### config.mk
export PLATFORM = asap7
export DESIGN_NAME = fpu_issue_seq
export DESIGN_NICKNAME = d
export VERILOG_FILES = /design/src/rtl/fpu_issue_seq.sv
export SDC_FILE = /design/constraint.sdc
export NUM_CORES = 1
export LEC_CHECK = 0
export BUFFER_PORTS_ARGS = -buffer_cell BUFx4_ASAP7_75t_R
export CAP_MARGIN = 20
export CELL_PAD_IN_SITES_DETAIL_PLACEMENT = 0
export CELL_PAD_IN_SITES_GLOBAL_PLACEMENT = 1
export CORE_ASPECT_RATIO = 0.75
export CORE_MARGIN = 1.2
export CORE_UTILIZATION = 36
export CORNER = BC
export DETAILED_ROUTE_END_ITERATION = 10
export PLACE_DENSITY = 0.88
export SLEW_MARGIN = 0
export SYNTH_ARGS = -nofsm -noshare
export SYNTH_HDL_FRONTEND = slang
export SYNTH_SLANG_ARGS = --single-unit
### constraint.sdc
# times in ps, capacitances in fF
create_clock -name clk -period 560 [get_ports clk]
set_clock_uncertainty 10 [all_clocks]
set_input_delay 28 -clock clk [delete_from_list [all_inputs] [get_ports clk]]
set_output_delay 28 -clock clk [all_outputs]
set_load 2 [all_outputs]
### src/rtl/fpu_issue_seq.sv
// Multi-cycle issue sequencer for the execute-stage FP units.
// Accepts one FP op per enable/done handshake, holds its operands steady for
// the external units, waits the unit's fixed latency, then captures the result
// and issues a single-cycle register write-back. Keeps sticky OF/UF flags.
//
// Handshake: while idle (busy=0) a high enable on a rising edge accepts the op
// presented on fop/src_a/src_b/rd_no; those inputs are ignored at every other
// edge. done pulses for exactly one cycle when the op retires, and enable may
// already be high in that cycle to start the next op.
module fpu_issue_seq #(
    parameter int W         = 32,
    parameter int RW        = 5,
    parameter int CNT_W     = 4,
    parameter int LAT_FADD  = 1,
    parameter int LAT_FMUL  = 1,
    parameter int LAT_FINV  = 2,
    parameter int LAT_FSQRT = 2,
    parameter int LAT_CONV  = 0
) (
    input  logic          clk,
    input  logic          rst,
    input  logic          enable,
    input  logic [2:0]    fop,
    input  logic [W-1:0]  src_a,
    input  logic [W-1:0]  src_b,
    input  logic [RW-1:0] rd_no,
    output logic          busy,
    output logic          done,
    output logic          illegal,
    output logic [W-1:0]  unit_a,
    output logic [W-1:0]  unit_b,
    input  logic [W-1:0]  fadd_d,
    input  logic [W-1:0]  fmul_d,
    input  logic [W-1:0]  finv_d,
    input  logic [W-1:0]  sqrt_d,
    input  logic [W-1:0]  ftoi_d,
    input  logic [W-1:0]  itof_d,
    input  logic [W-1:0]  floor_d,
    input  logic          fadd_of,
    input  logic          fmul_of,
    input  logic          fmul_uf,
    input  logic          finv_of,
    input  logic          finv_uf,
    output logic          wenable,
    output logic          wfmode,
    output logic [RW-1:0] wreg,
    output logic [W-1:0]  wdata,
    output logic          exc_of,
    output logic          exc_uf,
    input  logic          exc_clr
);

    localparam logic [2:0] OP_FADD  = 3'd0;
    localparam logic [2:0] OP_FMUL  = 3'd1;
    localparam logic [2:0] OP_FINV  = 3'd2;
    localparam logic [2:0] OP_FSQRT = 3'd3;
    localparam logic [2:0] OP_FTOI  = 3'd4;
    localparam logic [2:0] OP_ITOF  = 3'd5;
    localparam logic [2:0] OP_FLOOR = 3'd6;
    localparam logic [2:0] OP_ILL   = 3'd7;

    typedef enum logic {IDLE = 1'b0, WAIT = 1'b1} state_t;

    state_t            state, state_next;
    logic [CNT_W-1:0]  cnt, cnt_next;
    logic [2:0]        op;
    logic [RW-1:0]     rd;
    logic              accept;
    logic              capture;
    logic [W-1:0]      sel_data;
    logic              sel_of;
    logic              sel_uf;

    // Cycles to wait in WAIT before the unit result is valid; illegal ops retire at once.
    function automatic logic [CNT_W-1:0] op_latency(input logic [2:0] f);
        case (f)
            OP_FADD:                    op_latency = CNT_W'(LAT_FADD);
            OP_FMUL:                    op_latency = CNT_W'(LAT_FMUL);
            OP_FINV:                    op_latency = CNT_W'(LAT_FINV);
            OP_FSQRT:                   op_latency = CNT_W'(LAT_FSQRT);
            OP_FTOI, OP_ITOF, OP_FLOOR: op_latency = CNT_W'(LAT_CONV);
            default:                    op_latency = '0;
        endcase
    endfunction

    assign busy = (state != IDLE);

    // Next-state logic: accept in IDLE, count down in WAIT, capture at zero.
    always_comb begin
        state_next = state;
        cnt_next   = cnt;
        accept     = 1'b0;
        capture    = 1'b0;
        case (state)
            IDLE: begin
                if (enable) begin
                    accept     = 1'b1;
                    cnt_next   = op_latency(fop);
                    state_next = WAIT;
                end
            end
            WAIT: begin
                if (cnt != '0) begin
                    cnt_next = cnt - 1'b1;
                end else begin
                    capture    = 1'b1;
                    state_next = IDLE;
                end
            end
            default: state_next = IDLE;
        endcase
    end

    // Result and exception selection for the latched op.
    always_comb begin
        sel_data = '0;
        sel_of   = 1'b0;
        sel_uf   = 1'b0;
        case (op)
            OP_FADD:  begin sel_data = fadd_d; sel_of = fadd_of; end
            OP_FMUL:  begin sel_data = fmul_d; sel_of = fmul_of; sel_uf = fmul_uf; end
            OP_FINV:  begin sel_data = finv_d; sel_of = finv_of; sel_uf = finv_uf; end
            OP_FSQRT: sel_data = sqrt_d;
            OP_FTOI:  sel_data = ftoi_d;
            OP_ITOF:  sel_data = itof_d;
            OP_FLOOR: sel_data = floor_d;
            default:  sel_data = '0;
        endcase
    end

    // State register and latency counter.
    always_ff @(posedge clk) begin
        if (rst) begin
            state <= IDLE;
            cnt   <= '0;
        end else begin
            state <= state_next;
            cnt   <= cnt_next;
        end
    end

    // Operand/op latch; operands stay stable until the next accept.
    always_ff @(posedge clk) begin
        if (rst) begin
            unit_a <= '0;
            unit_b <= '0;
            op     <= '0;
            rd     <= '0;
        end else if (accept) begin
            unit_a <= src_a;
            unit_b <= src_b;
            op     <= fop;
            rd     <= rd_no;
        end
    end

    // Completion pulses and write-back; write fields hold until the next legal capture.
    always_ff @(posedge clk) begin
        if (rst) begin
            done    <= 1'b0;
            illegal <= 1'b0;
            wenable <= 1'b0;
            wfmode  <= 1'b0;
            wreg    <= '0;
            wdata   <= '0;
        end else begin
            done    <= capture;
            illegal <= capture && (op == OP_ILL);
            wenable <= capture && (op != OP_ILL);
            if (capture && (op != OP_ILL)) begin
                wreg   <= rd;
                wdata  <= sel_data;
                wfmode <= (op != OP_FTOI);
            end
        end
    end

    // Sticky exception flags; a set on the same edge as a clear wins.
    always_ff @(posedge clk) begin
        if (rst) begin
            exc_of <= 1'b0;
            exc_uf <= 1'b0;
        end else begin
            exc_of <= (exc_of & ~exc_clr) | (capture & sel_of);
            exc_uf <= (exc_uf & ~exc_clr) | (capture & sel_uf);
        end
    end

endmodule
==> results.ini, run 1 <==
[outcome]
status = complete, no violations

[global_route]
grtUsageTotal = 0.1197
grt_pass1_vias = 9523
grt_max_degree = 87
overflow = 0
grt_pass1_wl_um = 5201

[die]
core_um2 = 257.3
die_h_um = 16.45
num_rows = 51
io_pins = 413
die_area_um2 = 347.4
initial_utilization = 0.3681
die_w_um = 21.13

[power_and_ir_drop]
irDropWorstVdd_v = 0.002580
p_per_area_nw_per_um2 = 7278
p_leak_nw = 98.46

[logic_synthesis]
yosysWarnings = 1
synth-seq-area-share = 0.3695
syn_nets = 1086
post_synth_inst_count = 781
ys_types = 27
avgSynthCellArea_um2 = 0.1213
syn_area_um2 = 94.70
synth-seq-cells = 120

[finish]
multi_input_area_um2 = 48.36
area_delta_synth_final_pct = 59.51
nFillCells = 1352
final_nets = 1606
drive_above_1_share = 0.6101
regArea_um2 = 34.99
layout_commonest_cell = BUFx4
diodes = 0
final_cell_mix = 413 x BUFx4, 164 x BUFx2, 139 x OA211x2

[detailed_routing]
vias_per_cell = 7.096
wl_per_cell_um = 2.522
routed_wl_um = 3569
drc = 0
drt-initial-drc-count = 218
detail-route-antenna-nets = 0
dr.pass1.iters = 4
vias = 10040

[place]
preCtsSetupSlack_ps = 218.3
port_buffers = 412
place_congestion = 0.5750
hpwl_um = 2497

[cts]
htreeDepth = 4
cts_tree = done
post_cts_resized = 0
cts_buffers = 17
clk_pin_slew_ps = 12
cts_root_buffer = BUFx4
clock-sinks = 120
cts_buffer_depth = 2
clk-insertion-delay-late_ps = 62

[sta]
fin_crit_sh = 0.6124
fmax_mhz = 2916
slew-limit-headroom = 0.3894
setup-tns-final_ps = 0
rsz0062_at_grt = false
worstMarginPinSlew_ps = 195.4
worst_hold_slack_ps = 2.882
hold_viol = 0
period_minus_slack_ps = 342.9
slew_violations = 0
setup_viol = 0
fin_ws_ps = 217.1

[setup_path]
cpMostUsedCell = OA211x2
r2r_end = wdata[10]
critPathLaunchType = flip-flop
critical_path_class = flip-flop to flip-flop
crit_buf_inv = 1
rr_startpoint = op[1]
required_ps = 607
worstPathMaxFanout = 54
rrSetupSlack_ps = 217
critPathTopFamily = flip-flops
critPathMaxStageDelay_ps = 106
r2r_cells = 5
cp_slowest_cell = DFFHQNx1
worst_setup_path_end_kind = flip-flop
crit_arrival_ps = 390
path_cells = INVx2 -> AO21x1 -> OA211x2 -> OR4x1 -> OA211x2

[run]
drv_cap = 0

[hold_path]
min_path_type = input port to flip-flop
hold_depth = 4
hold-path-endpoint = busy
holdCritStartpoint = rst

==> stage by stage <==
step           utilization  power (mW)  cell area, µm²  std cells
6_report            0.5871       1.099           151.0       1415
5_1_grt             0.5871       1.129           151.0       1415
4_1_cts             0.5868       1.100           151.0       1414
3_5_place_dp        0.5222      0.7149           134.4       1223
3_3_place_gp        0.5210      0.7142           134.0       1222
2_1_floorplan            -      0.5812           94.70        781
==> report_power, final <==
group / leakage (nW) / internal (mW) / switching, mW
Combinational: 74.6 / 0.221 / 0.129
Sequential: 19.4 / 0.363 / 0.0217
Clock: 4.49 / 0.225 / 0.139
Total: 98.5 / 0.809 / 0.290
==> layout make-up <==
class,count,share of cell area
Clock buffer,25,0.02992
Clock inverter,6,0.002896
Inverter,117,0.03475
Multi-Input combinational cell,467,0.3202
Sequential cell,120,0.2317
Tap cell,102,0.01969
Timing Repair Buffer,578,0.3609
==> cells in the mapped netlist (all sizes together) <==
master,number,area share
INV,117,0.055
AO22,23,0.032
OR3,11,0.010
AOI211,2,0.0037
OR4,21,0.023
AO221,5,0.0077
AND5,1,0.0031
BUF,77,0.065
OA211,139,0.17
DFFHQN,120,0.37
XOR2,1,0.0017
NOR2,5,0.0046
AO21,83,0.077
OA21,5,0.0054
NAND2,79,0.074
AND3,14,0.013
AND4,1,0.0011
NAND3,1,0.0017
AND2,38,0.035
AO32,38,0.047
==> worst reg2reg max path: stages, from the launching register on <==
cell      delay [ps]
DFFHQNx1         106
INVx2             95
AO21x1            52
OA211x2           26
OR4x1             26
OA211x2           26
==> worst max-delay path by stage <==
stage | startpoint | end | slack (ps) | cells past startpoint
final | op[1] | wdata[10] | 217 | 5
after global routing | op[1] | wdata[10] | 210 | 5
after CTS | op[1] | wdata[23] | 224 | 4
after detailed placement | op[1] | wdata[10] | 218 | 5
after global placement | op[1] | wdata[5] | 223 | 5
after floorplan | op[2] | wdata[17] | 362 | 6
==> metal layers <==
| metal | GRT usage | part of all wire | routed length, µm |
|---|---|---|---|
| M7 | 0 | 0 | 0 |
| M6 | 0 | 0 | 0 |
| M5 | 0.06119 | 0.097 | 347 |
| M4 | 0.06703 | 0.15 | 522 |
| M3 | 0.2076 | 0.41 | 1456 |
| M2 | 0.2569 | 0.35 | 1242 |
==> cell families after synthesis <==
logic type,synth area share
compound gates,0.3433
buf+inv,0.1204
simple gates,0.1651
flops,0.3695
xor+xnor,0.001694
==> sequential cells by signal, summed over array words and instances (netlist names), 3 cells and up <==
signal / flops
wreg: 5
op: 3
unit_a: 32
unit_b: 32
cnt: 4
wdata: 32
rd: 5
==> repair_timing <==
item	in CTS	in global routing
endpoints found under the hold margin	84	1
hold buffers	160	1
setup buffers	0	0
(Power assumes the default switching activity.)
==> run 2: changes to the inputs <==
--- a/config.mk
+++ b/config.mk
@@ -5,16 +5,17 @@
 export SDC_FILE = /design/constraint.sdc
 export NUM_CORES = 1
 export LEC_CHECK = 0
+export ABC_AREA = 1
 export BUFFER_PORTS_ARGS = -buffer_cell BUFx4_ASAP7_75t_R
 export CAP_MARGIN = 20
 export CELL_PAD_IN_SITES_DETAIL_PLACEMENT = 0
 export CELL_PAD_IN_SITES_GLOBAL_PLACEMENT = 1
 export CORE_ASPECT_RATIO = 0.75
 export CORE_MARGIN = 1.2
-export CORE_UTILIZATION = 36
+export CORE_UTILIZATION = 34
 export CORNER = BC
 export DETAILED_ROUTE_END_ITERATION = 10
-export PLACE_DENSITY = 0.88
+export PLACE_DENSITY = 0.8
 export SLEW_MARGIN = 0
 export SYNTH_ARGS = -nofsm -noshare
 export SYNTH_HDL_FRONTEND = slang
==> constraint.sdc (replaced) <==
# times in ps, capacitances in fF
create_clock -name clk -period 290 [get_ports clk]
set_clock_uncertainty 10 [all_clocks]
set_input_delay 14.5 -clock clk [delete_from_list [all_inputs] [get_ports clk]]
set_output_delay 14.5 -clock clk [all_outputs]
set_load 2 [all_outputs]
==> results.ini, run 2 <==
[hold_path]
holdCritStartpoint = fadd_d[31]
min_path_type = input port to flip-flop

[cts]
cts_buffer_depth = 2
cts_root_buffer = BUFx8
cts_buffers = 17
clk-insertion-delay-late_ps = 60
htreeDepth = 4
clock-sinks = 120
cts_tree = done
clk_pin_slew_ps = 11
post_cts_resized = 0

[sta]
fmax_mhz = 3774
worstMarginPinSlew_ps = 180.4
period_minus_slack_ps = 264.9
fin_crit_sh = 0.9136
hold_viol = 0
fin_ws_ps = 25.06
rsz0062_at_grt = false
slew_violations = 0
setup_viol = 0
slew-limit-headroom = 0.4362
setup-tns-final_ps = 0

[finish]
top_regs = unit_a x32, unit_b x32, wdata x32
drive_above_1_share = 0.5556
stdcell_area_um2 = 211.2
diodes = 0
layout_commonest_cell = BUFx2
final_nets = 2225
area_delta_synth_final_pct = 60.85
final_cell_mix = 427 x BUFx2, 412 x BUFx4, 214 x INVx1

[detailed_routing]
drc = 0
dr.pass1.iters = 6
wl_m2_um = 1549
routed_wl_um = 4401
detail-route-antenna-nets = 0
drt-initial-drc-count = 191
wl_m4_um = 522
dr_wl_m3_um = 1966
vias = 12920
vias_per_cell = 6.279
wl_per_cell_um = 2.140

[global_route]
overflow = 0
grtUsageTotal = 0.1042
grt_pass1_wl_um = 6442
grt_pass1_vias = 12100
grt_max_degree = 77

[logic_synthesis]
ys_types = 33
avgSynthCellArea_um2 = 0.1186
yosysWarnings = 1
synth_ff_type = DFFHQNx1
post_synth_inst_count = 1107
synth-seq-area-share = 0.2665
ys_top_cells_by_area = DFFHQNx1 27%, NAND3x1 16%, OA21x2 11%, NOR2x1 11%, INVx1 7.2%
yosys.cell_count.top_type = INVx1
synthArstFlopShare = 0
synth-seq-cells = 120
syn_area_um2 = 131.3
syn_nets = 1412
synth_common_cells = 216 x INVx1, 164 x NOR2x1, 142 x OA21x2
synth_top_area_frac = 0.2665
synth_top_cell_by_area = DFFHQNx1

[place]
port_buffers = 412
hpwl_um = 3118
place_area_um2 = 171.8
place_congestion = 0.5940
preCtsSetupSlack_ps = 54.81

[setup_path]
worstPathMaxFanout = 20
crit_arrival_ps = 305
path_cells = INVx4 -> NOR2x2 -> BUFx3 -> NAND3x1 -> NAND3x1 -> BUFx2 -> NOR2x1 -> BUFx2 -> AOI21x1 -> BUFx2
critical_path_class = flip-flop to flip-flop
critPathLaunchType = flip-flop
worst_setup_path_end_kind = flip-flop
rr_startpoint = op[0]
required_ps = 330
cp_slowest_cell = DFFHQNx1
worstSetupStartpoint = op[0]
cpMostUsedCell = BUFx2
critPathMaxStageDelay_ps = 64

[die]
io_pins = 413
die_area_um2 = 487.3
num_rows = 62
die_w_um = 25.09
initial_utilization = 0.3467
core_um2 = 378.8
die_h_um = 19.42

[power_and_ir_drop]
irDropWorstVdd_v = 0.006904
p_per_area_nw_per_um2 = 13000
p_leak_nw = 134.6

[outcome]
status = complete, no violations

[run]
drv_cap = 0

run 2: cell types whose count changed in the layout (fill, tap and decap cells not counted), moves of 82 or more:
cell     change
AO21x1      -82
BUFx2      +263
INVx1      +102
OA21x2     +137
OA211x2    -139
NAND3x1    +127
NOR2x1     +159
run 2: path summary, 6_finish.rpt:
check	end	slack (ps)	cells past startpoint
max	wdata[1]	25	10
min	wdata[31]	0.8	7
max reg2reg	wdata[1]	25	10
min reg2reg	wfmode	27	1
run 2: layout make-up:
type	instances	area [µm²]
Fill cell	1833	167.5
Timing Repair Buffer	878	77.00
Tap cell	124	3.616
Clock buffer	21	6.532
Inverter	220	9.769
Sequential cell	120	35.02
Multi-Input combinational cell	683	77.48
Clock inverter	11	1.823
run 2: repair_timing:
item                                   4_1_cts  5_1_grt
setup buffers                                0        0
hold buffers                               330       97
endpoints found under the hold margin      116       62
run 2: stage by stage:
step	total power, mW	utilization	instances	hold WS [ps]
after floorplan	1.266	-	1107	5.515
after global placement	1.527	0.4535	1598	24.76
after detailed placement	1.529	0.4535	1598	24.77
after CTS	2.709	0.5390	1960	-23.69
after global routing	2.819	0.5577	2057	0.1259
final	2.746	0.5577	2057	0.8322
run 2: worst max-delay path: cells and delay by family, from the launching register on:
kind / cells / cell delay, ps
DFF: 1 / 64
and+or+nand+nor: 4 / 59
buffers and inverters: 5 / 96
AOI/OAI and AO/OA: 1 / 8
run 2: cells by family (layout without fill, tap and decap cells):
family / Yosys count / in the layout / synth area share
compound gates: 226 / 226 / 0.1867
buf+inv: 304 / 1130 / 0.1436
flops: 120 / 120 / 0.2665
xor+xnor: 1 / 1 / 0.001221
simple gates: 456 / 456 / 0.4020
run 2: power by group:
group          internal, mW  leakage, nW  switching (mW)
registers             0.698         19.5          0.0288
logic                 0.520          108           0.442
clock network         0.680         7.56           0.376
run 2: routing by layer:
metal | track usage | vias to the layer above | part of all wire
M6 | 0 | 0 | 0
M2 | 0.2200 | 6633 | 0.35
M5 | 0.05265 | 0 | 0.082
M4 | 0.04998 | 317 | 0.12
M3 | 0.1911 | 845 | 0.45
M1 | - | 5121 | -
M7 | 0 | - | 0
